<file path="config.mk">
export PLATFORM = ihp-sg13g2
export DESIGN_NAME = ps2_host_tx
export DESIGN_NICKNAME = d
export VERILOG_FILES = /design/src/rtl/ps2_host_tx.sv
export SDC_FILE = /design/constraint.sdc
export NUM_CORES = 1
export LEC_CHECK = 0
export BUFFER_PORTS_ARGS = -buffer_cell sg13g2_buf_2
export CAP_MARGIN = 10
export CORE_MARGIN = 17
export CORE_UTILIZATION = 28
export DETAILED_ROUTE_END_ITERATION = 7
export PLACE_DENSITY_LB_ADDON = 0.1
export SLEW_MARGIN = 20
export SYNTH_ARGS = -nofsm -noshare
export SYNTH_HDL_FRONTEND = slang
export SYNTH_SLANG_ARGS = --single-unit
</file>
<file path="constraint.sdc">
create_clock -name i_clk -period 1.35 [get_ports i_clk]
set_input_delay 0.135 -clock i_clk [delete_from_list [all_inputs] [get_ports i_clk]]
set_output_delay 0.135 -clock i_clk [all_outputs]
set_load 0.01 [all_outputs]
</file>
<file path="src/rtl/ps2_host_tx.sv">
// PS/2 host-to-device transmitter: inhibits the clock, issues request-to-send,
// shifts a byte + odd parity + stop on device clock falls, then checks the ACK.
module ps2_host_tx #(
    parameter int INHIBIT_CYCLES = 5000,
    parameter int TIMEOUT_CYCLES = 100000
) (
    input  logic       i_clk,
    input  logic       i_rst,
    input  logic       i_valid,
    input  logic [7:0] i_data,
    output logic       o_ready,
    output logic       o_busy,
    output logic       o_done,
    output logic [1:0] o_status,
    input  logic       i_ps2_clk,
    input  logic       i_ps2_data,
    output logic       o_ps2_clk_oe,
    output logic       o_ps2_data_oe
);

    localparam int CNT_MAX = (INHIBIT_CYCLES > TIMEOUT_CYCLES) ? INHIBIT_CYCLES : TIMEOUT_CYCLES;
    localparam int CNT_W   = $clog2(CNT_MAX + 1);

    localparam logic [1:0] ST_ACK     = 2'b00;
    localparam logic [1:0] ST_NACK    = 2'b01;
    localparam logic [1:0] ST_TIMEOUT = 2'b10;

    typedef enum logic [2:0] {
        S_IDLE, S_INHIBIT, S_RTS, S_SEND, S_ACK, S_RELEASE, S_DONE
    } state_t;

    state_t           state, state_n;
    logic [CNT_W-1:0] cnt, cnt_n;
    logic [3:0]       bit_cnt, bit_cnt_n;
    logic [8:0]       shreg, shreg_n;
    logic             clk_oe_q, clk_oe_n;
    logic             data_oe_q, data_oe_n;
    logic [1:0]       status_q, status_n;

    logic [1:0]       clk_sync, data_sync;
    logic             clk_prev;
    logic             fall, timeout_hit;

    // Synchronizers start at the idle (released) level so reset never fakes a fall.
    always_ff @(posedge i_clk) begin
        // NOTE: non-blocking assignments make every flop sample the pre-edge value.
        if (i_rst) begin
            clk_sync  <= 2'b11;
            data_sync <= 2'b11;
            clk_prev  <= 1'b1;
        end else begin
            clk_sync  <= {clk_sync[0], i_ps2_clk};
            data_sync <= {data_sync[0], i_ps2_data};
            clk_prev  <= clk_sync[1];
        end
    end

    assign fall        = clk_prev & ~clk_sync[1];
    assign timeout_hit = (cnt == CNT_W'(TIMEOUT_CYCLES - 1));

    always_ff @(posedge i_clk) begin
        if (i_rst) begin
            state     <= S_IDLE;
            cnt       <= '0;
            bit_cnt   <= '0;
            shreg     <= '0;
            clk_oe_q  <= 1'b0;
            data_oe_q <= 1'b0;
            status_q  <= ST_ACK;
        end else begin
            state     <= state_n;
            cnt       <= cnt_n;
            bit_cnt   <= bit_cnt_n;
            shreg     <= shreg_n;
            clk_oe_q  <= clk_oe_n;
            data_oe_q <= data_oe_n;
            status_q  <= status_n;
        end
    end

    always_comb begin
        // NOTE: every output of this block gets a default first, so no path infers a latch.
        state_n   = state;
        cnt_n     = cnt;
        bit_cnt_n = bit_cnt;
        shreg_n   = shreg;
        clk_oe_n  = clk_oe_q;
        data_oe_n = data_oe_q;
        status_n  = status_q;

        unique case (state)
            S_IDLE: begin
                clk_oe_n  = 1'b0;
                data_oe_n = 1'b0;
                if (i_valid) begin
                    shreg_n  = {~^i_data, i_data};
                    status_n = ST_ACK;
                    cnt_n    = '0;
                    clk_oe_n = 1'b1;
                    state_n  = S_INHIBIT;
                end
            end
            S_INHIBIT: begin
                if (cnt == CNT_W'(INHIBIT_CYCLES - 1)) begin
                    cnt_n     = '0;
                    data_oe_n = 1'b1;
                    state_n   = S_RTS;
                end else begin
                    cnt_n = cnt + 1'b1;
                end
            end
            S_RTS: begin
                // Releasing the clock with data held low is the start bit.
                clk_oe_n  = 1'b0;
                data_oe_n = 1'b1;
                bit_cnt_n = '0;
                cnt_n     = '0;
                state_n   = S_SEND;
            end
            S_SEND: begin
                if (fall) begin
                    cnt_n     = '0;
                    bit_cnt_n = bit_cnt + 1'b1;
                    if (bit_cnt == 4'd9) begin
                        data_oe_n = 1'b0;
                        state_n   = S_ACK;
                    end else begin
                        data_oe_n = ~shreg[0];
                        shreg_n   = {1'b0, shreg[8:1]};
                    end
                end else if (timeout_hit) begin
                    data_oe_n = 1'b0;
                    status_n  = ST_TIMEOUT;
                    state_n   = S_DONE;
                end else begin
                    cnt_n = cnt + 1'b1;
                end
            end
            S_ACK: begin
                if (fall) begin
                    cnt_n    = '0;
                    status_n = data_sync[1] ? ST_NACK : ST_ACK;
                    state_n  = S_RELEASE;
                end else if (timeout_hit) begin
                    status_n = ST_TIMEOUT;
                    state_n  = S_DONE;
                end else begin
                    cnt_n = cnt + 1'b1;
                end
            end
            S_RELEASE: begin
                if (clk_sync[1] && data_sync[1]) begin
                    state_n = S_DONE;
                end else if (timeout_hit) begin
                    status_n = ST_TIMEOUT;
                    state_n  = S_DONE;
                end else begin
                    cnt_n = cnt + 1'b1;
                end
            end
            S_DONE: begin
                clk_oe_n  = 1'b0;
                data_oe_n = 1'b0;
                state_n   = S_IDLE;
            end
            default: state_n = S_IDLE;
        endcase
    end

    assign o_ready       = (state == S_IDLE);
    assign o_busy        = ~o_ready;
    assign o_done        = (state == S_DONE);
    assign o_status      = status_q;
    assign o_ps2_clk_oe  = clk_oe_q;
    assign o_ps2_data_oe = data_oe_q;

endmodule

</file>
After elaboration in Yosys (flattened, before gate mapping)
Cells that the tools add are included.

operators by class
  bitwise operators = 4
  eq/ne operators = 17
  reduce and logical (&&, ||, !) cells = 18
  $add $sub $neg = 2
  muxes and demuxes = 34

operators with widths
  operator                                                            count
  17-bit two-way mux                                                  5
  17-bit one-hot mux with 5 select lines                              1
  9-bit two-way mux                                                   3
  3-bit two-way mux                                                   7
  3-bit one-hot mux with 6 select lines                               1
  9-bit one-hot mux with 2 select lines                               1
  17-bit by 1-bit adder with 17-bit output (second input constant)    1
  17-bit by 13-bit == test with 1-bit output (second input constant)  1
  17-bit == test (second input constant)                              1
  2-bit != test (second input constant)                               6
  2-bit two-way mux                                                   5
  3-bit == test (second input constant)                               3
  3-bit AND reduction                                                 3
  2-bit one-hot mux with 4 select lines                               1
  4-bit one-hot mux with 2 select lines                               1
  4-bit AND reduction                                                 2
  4-bit nonzero test                                                  2
  8-bit XNOR reduction                                                1
  3-bit by 2-bit == test with 1-bit output (second input constant)    2
  1-bit two-way mux                                                   6
  3-bit != test (second input constant)                               2
  2-bit nonzero test                                                  3
  2-bit OR reduction                                                  3
  5-bit nonzero test                                                  1
  other kinds (11)                                                    13

word-level totals
  register bits = 42
  logic and storage cells = 85
  input port bits = 13
  output and inout bits = 7

Depth between registers and ports, before layout
Gate-level depths: netlist of the first run.

  depth in word-level cells = 4
  mapped depth = 8
  mapped depth without buffers = 6

Worst setup path after synthesis of the first run
Ideal clock, no wire load.

  path type = register -> register
  from = register cnt[1]
  to = register cnt[9]
  required time = 1230 ps
  cell stages (with the launch flop) = 8
  arrival time = 979 ps
  path slack = 251 ps
  buffers on the path = 1
  cells stage by stage = dfrbpq_1 nand3_1 nor2_2 and4_1 buf_8 nand4_1 xor2_1 nor2_2

between the ends
  cells in the longest elaborated chain, start to end = 4
  elaborated cells on any way between the ends = 8

ends and longest elaborated chain
  what                                                                               RTL line       RTL
  start: declaration                                                                 33             logic [CNT_W-1:0] cnt, cnt_n;
  start signal: assignment                                                           72             cnt <= cnt_n;
  17-bit by 1-bit adder with 17-bit output / 17-bit == test (equally long branches)  -
  17-bit two-way mux                                                                 131, 144, 154
  17-bit two-way mux, on equally long branches                                       140, 152
  17-bit one-hot mux with 5 select lines (*)                                         91             unique case (state)

Every way passes the cells marked *; elsewhere a longest branch is shown, timed or not. The select of a mux whose other input is x is not followed.
A chain may end at the register's enable or synchronous reset.

Final worst setup path of the first run
  from = register data_sync[1]
  to = register cnt[1]

between the ends
  cells in the longest elaborated chain, start to end = 3

ends and longest elaborated chain
  what                           RTL line  RTL
  start: declaration             40        logic [1:0] clk_sync, data_sync;
  start signal: assignment       53        data_sync <= {data_sync[0], i_ps2_data};
  1-bit logical AND              152       if (clk_sync[1] && data_sync[1]) begin
  2-bit != test (no line)        -
  3-bit AND reduction (no line)  -

Every way passes these cells.

==> flow_metrics.py, run 1 <==
metrics = {
    "outcome": {
        "status": "completed",
    },
    "synth": {
        "syn_avg_cell_area_sq_um": 15.79,
        "syn-cell-area_sq_um": 4469,
        "ys_seq_area_frac": 0.4604,
        "yosys_most_used_dff": "dfrbpq_1",
        "yosysWarnings": 1,
        "synth_cells": 283,
        "synth-seq-cells": 42,
        "ys_types": 33,
    },
    "timing": {
        "drv_fanout": 0,
        "fin_worst_skew_ns": 0.008242,
        "hold_viol": 0,
        "worst_pin_slew_ns": 0.2756,
        "max_freq_mhz": 793.3,
        "period_share": 0.9337,
        "setup_violations": 0,
        "min_period_ns": 1.261,
        "relSlewSlack": 0.8901,
        "slew_viol_final": 0,
    },
    "drt": {
        "drt_first_pass_iters": 4,
        "wl_metal3_um": 3944,
        "via_per_inst": 5.526,
        "wirelength_metal2_um": 4142,
        "top_layer": "Metal4",
        "vias": 2133,
        "ant_nets": 0,
        "post_drt_wl_per_cell_um": 21.42,
        "drc": 0,
        "wl_metal4_um": 180,
        "drt_iter0_drc": 122,
        "drt_wl_total_um": 8267,
    },
    "pwr": {
        "p_per_area_nw_per_um2": 481.2,
        "power.leakage_nw": 628.6,
        "irDropWorstVdd_uv": 5966,
        "power_w": 0.002553,
    },
    "critical_path": {
        "crit_arrival_ns": 1.37,
        "criticalPathCategory": "register to register",
        "endpoint_kind": "register",
        "cp.required_ns": 1.46,
        "cp_max_fo": 5,
        "start_kind": "register",
    },
    "clock_network": {
        "cts_sinks": 42,
        "cts_made_buffers": 9,
        "holdBufCountCts": 0,
        "insertion_delay_ns": 0.24,
        "root_buffer": "buf_4",
        "clockBufferDepth": 2,
        "htree_levels": 3,
        "cts_tree": "done",
        "clkSlewWorstSetupHoldPaths_ns": 0.04,
    },
    "global_routing": {
        "overflow": 0,
        "grt_pass1_vias": 2283,
        "grt_max_degree": 9,
        "track_usage": 0.04681,
        "grt_pass1_wl_um": 13740,
        "antenna_found_initial": 0,
    },
    "place": {
        "place_congestion": 0.4706,
        "place_area_sq_um": 5048,
        "hpwlAfterDp_um": 6192,
        "portBuffers": 19,
    },
    "final_layout": {
        "synthToLayoutAreaGrowth_pct": 18.72,
        "finalNetCount": 395,
        "finalInstanceArea_sq_um": 5305,
        "antennaDiodeCount": 0,
        "drive_gt1_frac": 0.1347,
    },
    "min_path": {
        "hp-class": "input pin to register",
    },
    "die": {
        "start_util": 0.2938,
        "tapCellCount": 0,
        "fp-row-count": 32,
        "die-area_sq_um": 25710,
        "fp.dieW_um": 160.3,
        "die_h_um": 160.3,
        "ios": 20,
        "core_sq_um": 15210,
    },
    "run": {
        "maxCapViolations": 0,
    },
}
critical path: stages, from the launching register on:
cell,delay (ns)
dfrbpq_1,0.21
and3_1,0.10
o21ai_1,0.18
nand2_1,0.22
buf_1,0.14
a21o_1,0.11
a22oi_1,0.09
o21ai_1,0.08
worst paths after layout:
| kind | from | to | slack, ns | cells after the start |
|---|---|---|---|---|
| worst min-delay path | i_ps2_data | data_sync[0] | 0.07 | 2 |
| worst max register to register | data_sync[1] | cnt[1] | 0.09 | 7 |
| worst min register to register | clk_sync[0] | clk_sync[1] | 0.29 | 1 |
| worst max-delay path | data_sync[1] | cnt[1] | 0.09 | 7 |
synth_stat cells (5+ instances only):
library cell / n / share of area
a21o_1: 6 / 0.017
a21oi_1: 20 / 0.041
a22oi_1: 8 / 0.019
buf_2: 7 / 0.014
dfrbpq_1: 42 / 0.46
inv_1: 12 / 0.015
mux2_1: 10 / 0.041
nand2_1: 30 / 0.049
nand2b_1: 13 / 0.026
nand3_1: 16 / 0.032
nand4_1: 5 / 0.012
nor2_1: 24 / 0.039
nor2b_1: 6 / 0.012
nor3_1: 7 / 0.014
nor4_1: 5 / 0.012
o21ai_1: 16 / 0.032
or2_1: 7 / 0.014
xnor2_1: 14 / 0.045
xor2_1: 7 / 0.023
placed cells by master (no fill, tap or decap), types with 5 or more instances in the layout:
cell,count
mux2_1,10
inv_1,18
tiehi,42
nand2_1,29
nor2b_1,5
nand2b_1,13
a21o_1,6
xnor2_1,14
a22oi_1,8
a21oi_1,20
xor2_1,7
buf_1,31
buf_4,10
dfrbpq_1,41
o21ai_1,16
nor3_1,6
nor4_1,5
buf_2,28
nand3_1,16
nand4_1,5
nor2_1,23
or2_1,7
registers in the layout, indices dropped and copies added (netlist names):
register,flops
bit_cnt,4
clk_prev,1
clk_sync,2
cnt,17
data_sync,2
o_ps2_clk_oe,1
o_ps2_data_oe,1
o_status,2
shreg,9
state,3
logic make-up after synthesis:
group,share of synthesized area
AOI/OAI and AO/OA,0.1226
xor gates and xnor gates,0.06821
muxes,0.04060
other,0.001624
and+or+nand+nor,0.2607
DFF,0.4604
buffers and inverters,0.04588
metal layers:
layer	track usage	up-vias
Metal2	0.1075	938
Metal4	0.002814	0
Metal3	0.08021	30
Metal1	-	1165
Metal5	0	-
stage by stage:
stage	utilization	hold slack [ns]	setup TNS, ns	setup WS, ns	instances
2_1_floorplan	-	0.2402	0	0.2510	324
3_3_place_gp	0.3318	0.2693	0	0.02798	363
3_5_place_dp	0.3318	0.2695	0	0.03063	363
4_1_cts	0.3426	0.05362	0	0.01567	378
5_1_grt	0.3488	0.03455	-0.03916	-0.02742	386
6_report	0.3488	0.06851	0	0.08949	386
power breakdown:
group | internal [W] | switching (W)
logic | 0.000114 | 0.000142
registers | 0.00171 | 0.0000147
clock network | 0.000259 | 0.000312
area by class of cell:
class                           count  area, sq um
Sequential cell                    42         2059
Multi-Input combinational cell    215         2219
Inverter                           12        65.32
Clock inverter                      6        32.66
Tie cell                           42        304.8
Fill cell                        1036         9907
Clock buffer                        9        130.6
Timing Repair Buffer               60        493.5
repair_timing:
item,in CTS,in global routing
resized for setup,0,9
endpoints found under the setup margin,0,35
setup buffers,0,8
(Power assumes the default switching activity.)
==> inputs of run 2 (changes only) <==
--- a/config.mk
+++ b/config.mk
@@ -11,6 +11,7 @@
 export CORE_UTILIZATION = 28
 export DETAILED_ROUTE_END_ITERATION = 7
 export PLACE_DENSITY_LB_ADDON = 0.1
+export SETUP_SLACK_MARGIN = 0.15
 export SLEW_MARGIN = 20
 export SYNTH_ARGS = -nofsm -noshare
 export SYNTH_HDL_FRONTEND = slang
==> run 2 against run 1 <==
Clock skew grew 0.00093 ns. Fmax increased by 1.7%. Final area rose by 5.1%. Die area is the same. Flip-flop and latch count unchanged. Final cell count up 5.4%. Via count is 2.0% higher. Global-route usage is 0.054 points higher. Wire length up 4.3%. Power grew 1.2%. Utilization up 1.8 points.
==> flow_metrics.py, run 2 (synthesis results as in run 1) <==
metrics = {
    "die": {
        "fp-row-count": 32,
        "start_util": 0.2938,
        "core_sq_um": 15210,
        "ios": 20,
        "tapCellCount": 0,
        "die-area_sq_um": 25710,
        "fp.dieW_um": 160.3,
        "die_h_um": 160.3,
    },
    "final_layout": {
        "top_register": "cnt",
        "antennaDiodeCount": 0,
        "top_regs": "cnt: 17 flops, shreg: 9 flops, bit_cnt: 4 flops",
        "finalNetCount": 416,
        "synthToLayoutAreaGrowth_pct": 24.77,
        "drive_gt1_frac": 0.1843,
        "postLayoutCoreUtil": 0.3665,
        "final_common_cell": "buf_1",
        "finalInstanceArea_sq_um": 5576,
        "final_cell_mix": "buf_1 (44), tiehi (42), dfrbpq_1 (37), buf_2 (29), nand2_1 (27)",
        "largest_reg_flops": 17,
    },
    "timing": {
        "min_period_ns": 1.239,
        "slew_viol_final": 0,
        "fin_worst_skew_ns": 0.009177,
        "setup_violations": 0,
        "rsz0062_at_grt": "true",
        "worst_pin_slew_ns": 0.2003,
        "period_share": 0.9180,
        "hold_slack_ns": 0.07050,
        "max_freq_mhz": 806.9,
        "fin_tns_setup_ns": 0,
        "relSlewSlack": 0.9201,
        "drv_fanout": 0,
        "hold_viol": 0,
    },
    "clock_network": {
        "root_buffer": "buf_4",
        "cts_tree": "done",
        "htree_levels": 3,
        "holdBufCountCts": 0,
        "cts_made_buffers": 9,
        "cts_sinks": 42,
        "insertion_delay_ns": 0.24,
        "clockBufferDepth": 2,
        "clkSlewWorstSetupHoldPaths_ns": 0.05,
    },
    "drt": {
        "wirelength_metal2_um": 4364,
        "ant_nets": 0,
        "drt_iter0_drc": 135,
        "drc": 0,
        "top_layer": "Metal4",
        "wl_metal3_um": 3993,
        "drt_first_pass_iters": 4,
        "via_per_inst": 5.346,
        "wl_metal4_um": 266,
        "drt_wl_total_um": 8624,
        "post_drt_wl_per_cell_um": 21.19,
        "vias": 2176,
    },
    "pwr": {
        "seqPwrFrac": 0.669,
        "sw_frac_of_total": 0.1856,
        "switchingPower_w": 0.0004795,
        "pwr-share-clk": 0.222,
        "p_per_area_nw_per_um2": 463.4,
        "irDropWorstVdd_uv": 12070,
        "cellInternalPower_w": 0.002103,
        "power_w": 0.002583,
        "power.leakage_nw": 614.2,
        "combPwrFrac": 0.109,
    },
    "place": {
        "hpwlAfterDp_um": 6192,
        "place_congestion": 0.4706,
        "place_area_sq_um": 5048,
        "portBuffers": 19,
    },
    "global_routing": {
        "track_usage": 0.04735,
        "overflow": 0,
        "grt_pass1_wl_um": 13960,
        "grt_pass1_vias": 2312,
        "grt_max_degree": 9,
        "antenna_found_initial": 0,
    },
    "critical_path": {
        "r2r-start": "state[1]",
        "slowest_stage": "dfrbpq_2",
        "criticalPathCategory": "register to register",
        "crit_family": "compound AO/OA/AOI/OAI gates",
        "cp_max_fo": 6,
        "critPathMaxStageDelay_ns": 0.22,
        "crit_arrival_ns": 1.34,
        "start_kind": "register",
        "startpoint": "state[1]",
        "critPathBufInv": 3,
        "cp.required_ns": 1.45,
        "crit_chain": "buf_4 -> buf_1 -> o21ai_1 -> a22oi_1 -> buf_2 -> a21o_1 -> a22oi_1 -> o21ai_1",
        "endpoint_kind": "register",
    },
    "min_path": {
        "hp-class": "input pin to register",
        "worstHoldStart": "i_ps2_data",
    },
    "outcome": {
        "status": "completed",
    },
    "run": {
        "maxCapViolations": 0,
    },
}
[run 2: cell count changes in the layout (fill, tap and decap cells not counted), sizes merged]
cell  previous run  this run
buf             69        90
[run 2: layout make-up]
cell class | instances | area (sq um)
fill | 1031 | 9636
multi-input combinational | 215 | 2268
sequential | 42 | 2067
timing repair buffer | 81 | 707.6
tie | 42 | 304.8
clock buffer | 9 | 130.6
inverter | 12 | 65.32
clock inverter | 6 | 32.66
[run 2: power by group through the flow]
stage / combinational, W / clock (W) / sequential, W
floorplan: 0.000167 / 0 / 0.00174
global placement: 0.000245 / 0 / 0.00175
detailed placement: 0.000242 / 0 / 0.00175
CTS: 0.000254 / 0.000608 / 0.00172
global route: 0.000318 / 0.000667 / 0.00173
finish: 0.000281 / 0.000574 / 0.00173
[run 2: layer usage]
layer | global-route usage | up-vias
Metal3 | 0.08008 | 34
Metal4 | 0.002814 | 0
Metal5 | 0 | -
Metal2 | 0.1101 | 937
Metal1 | - | 1205
[run 2: per-stage QoR]
step | worst slack [ns] | std cells
global route | 0.006497 | 407
floorplan | 0.2510 | 324
CTS | 0.1254 | 386
finish | 0.1107 | 407
global placement | 0.02798 | 363
detailed placement | 0.03063 | 363
[run 2: final timing paths]
kind                  end  slack [ns]  cells after the start
max                cnt[1]        0.11                      8
min          data_sync[0]        0.07                      2
max reg2reg        cnt[1]        0.11                      8
min reg2reg  data_sync[1]        0.29                      1
[run 2: repair_timing]
action                     CTS  global route
setup buffers                8            21
pin swaps                    7            26
setup endpoints to repair   35            36
resized for setup            8            30
==> inputs of run 3 (changes only) <==
--- a/config.mk
+++ b/config.mk
@@ -11,6 +11,7 @@
 export CORE_UTILIZATION = 28
 export DETAILED_ROUTE_END_ITERATION = 7
 export PLACE_DENSITY_LB_ADDON = 0.1
+export RECOVER_POWER = 25
 export SETUP_SLACK_MARGIN = 0.15
 export SLEW_MARGIN = 20
 export SYNTH_ARGS = -nofsm -noshare
==> run 3 against run 2 <==
Combinational power about the same. Utilization decreased by 0.095 points. Critical endpoint unchanged. Setup slack got worse by 0.0011 ns. Highest routed layer is now Metal5. Clock power about the same. Wire length decreased by 0.10%. Hold slack about the same. Global-route usage unchanged. Clock skew increased by 0.0016 ns. Final cell count unchanged. Flip-flop and latch count unchanged. Sequential share of layout area increased by 0.064 points.
==> flow_metrics.py, run 3 (synthesis results as in run 1) <==
metrics = {
    "outcome": {
        "status": "completed",
    },
    "run": {
        "maxCapViolations": 0,
    },
    "timing": {
        "worst_pin_slew_ns": 0.2072,
        "fin_tns_setup_ns": 0,
        "drv_fanout": 0,
        "max_freq_mhz": 806.2,
        "period_share": 0.9188,
        "rsz0062_at_grt": "true",
        "relSlewSlack": 0.9174,
        "setup_violations": 0,
        "fin_worst_skew_ns": 0.01078,
        "hold_viol": 0,
        "slew_viol_final": 0,
        "hold_slack_ns": 0.07075,
        "min_period_ns": 1.240,
    },
    "critical_path": {
        "crit_family": "compound AO/OA/AOI/OAI gates",
        "cp.required_ns": 1.45,
        "worstRegToRegCells": 8,
        "crit_arrival_ns": 1.34,
        "criticalPathCategory": "register to register",
        "endpoint_kind": "register",
        "r2r_end": "cnt[1]",
        "slowest_stage": "dfrbpq_2",
        "regToRegSetupSlack_ns": 0.11,
        "critPathBufInv": 3,
        "critPathMaxStageDelay_ns": 0.22,
        "crit_chain": "buf_4 -> buf_1 -> o21ai_1 -> a22oi_1 -> buf_2 -> a21o_1 -> a22oi_1 -> o21ai_1",
        "r2r-start": "state[1]",
        "start_kind": "register",
        "cp_max_fo": 6,
    },
    "die": {
        "start_util": 0.2938,
        "die_h_um": 160.3,
        "fp.dieW_um": 160.3,
        "fp-row-count": 32,
        "tapCellCount": 0,
        "ios": 20,
        "core_sq_um": 15210,
        "die-area_sq_um": 25710,
    },
    "final_layout": {
        "fillerInstances": 1036,
        "drive_gt1_frac": 0.1671,
        "top_regs": "cnt: 17 flops, shreg: 9 flops, bit_cnt: 4 flops",
        "final_cells": 407,
        "finalNetCount": 416,
        "top_register": "cnt",
        "antennaDiodeCount": 0,
        "seq_area_sq_um": 2065,
        "largest_reg_flops": 17,
        "synthToLayoutAreaGrowth_pct": 24.44,
        "final_common_cell": "buf_1",
        "multi_input_area_sq_um": 2264,
        "postLayoutCoreUtil": 0.3656,
        "final_cell_mix": "buf_1 (49), tiehi (42), dfrbpq_1 (38), nand2_1 (27), buf_2 (24)",
    },
    "clock_network": {
        "htree_levels": 3,
        "insertion_delay_ns": 0.24,
        "cts_made_buffers": 9,
        "cts_tree": "done",
        "clockBufferDepth": 2,
        "clkSlewWorstSetupHoldPaths_ns": 0.05,
        "cts_sinks": 42,
        "root_buffer": "buf_4",
    },
    "pwr": {
        "irDropWorstVdd_uv": 9003,
        "switchingPower_w": 0.0004799,
        "p_per_area_nw_per_um2": 464.1,
        "combPwrFrac": 0.108,
        "pwr-share-clk": 0.223,
        "cellInternalPower_w": 0.002101,
        "seqPwrFrac": 0.669,
        "power_w": 0.002581,
        "power.leakage_nw": 613.6,
        "sw_frac_of_total": 0.1859,
    },
    "global_routing": {
        "grt_pass1_wl_um": 13960,
        "grt_pass1_vias": 2312,
        "grt_max_degree": 9,
        "antenna_found_initial": 0,
        "overflow": 0,
        "track_usage": 0.04735,
    },
    "drt": {
        "vias": 2205,
        "via_per_inst": 5.418,
        "wirelength_metal2_um": 4213,
        "drt_iter0_drc": 138,
        "drt_first_pass_iters": 4,
        "drt_wl_total_um": 8615,
        "drc": 0,
        "wl_metal3_um": 3971,
        "wl_metal4_um": 387,
        "ant_nets": 0,
        "post_drt_wl_per_cell_um": 21.17,
    },
    "place": {
        "placed_cells_incl_taps": 363,
        "place_congestion": 0.4706,
        "portBuffers": 19,
        "hpwlAfterDp_um": 6192,
    },
    "min_path": {
        "worstHoldStart": "i_ps2_data",
        "hold_depth": 2,
        "hold_end": "data_sync[0]",
        "hp-class": "input pin to register",
    },
}
[run 3: what timing repair did]
| item | CTS | global route |
|---|---|---|
| pin swaps | 7 | 26 |
| resized for setup | 8 | 30 |
| setup buffers | 8 | 21 |
| endpoints found under the setup margin | 35 | 36 |
| hold buffers | 0 | 0 |
[run 3: area by class of cell]
cell class | instances | area share
clock buffer | 9 | 0.02349
tie | 42 | 0.05481
sequential | 42 | 0.3713
inverter | 12 | 0.01175
clock inverter | 6 | 0.005873
multi-input combinational | 215 | 0.4072
timing repair buffer | 81 | 0.1256
[run 3: worst max path at each step]
stage                startpoint  endpoint  slack (ns)  cells after the start
finish                 state[1]    cnt[1]        0.11                      8
global route             cnt[5]  state[1]       0.006                      7
CTS                 clk_sync[1]    cnt[1]        0.13                      7
detailed placement       cnt[5]  state[0]        0.03                      7
global placement         cnt[5]  state[1]        0.03                      6
floorplan                cnt[1]    cnt[9]        0.25                      7
[run 3: power by group through the flow]
stage	clock network (W)	registers, W	logic (W)
2_1_floorplan	0	0.00174	0.000167
3_3_place_gp	0	0.00175	0.000245
3_5_place_dp	0	0.00175	0.000242
4_1_cts	0.000608	0.00172	0.000254
5_1_grt	0.000667	0.00173	0.000316
6_report	0.000575	0.00173	0.000279
[run 3: per-layer routing]
metal	vias up	part of all wire	track usage
Metal1	1207	-	-
Metal2	943	0.49	0.1101
Metal3	53	0.46	0.08008
Metal4	2	0.045	0.002814
Metal5	-	0.0050	0
[run 3: stage by stage]
step / area [sq um] / setup WS (ns)
6_report: 5561 / 0.1096
5_1_grt: 5561 / 0.006497
4_1_cts: 5307 / 0.1254
3_5_place_dp: 5048 / 0.03063
3_3_place_gp: 5048 / 0.02798
2_1_floorplan: 4766 / 0.2510
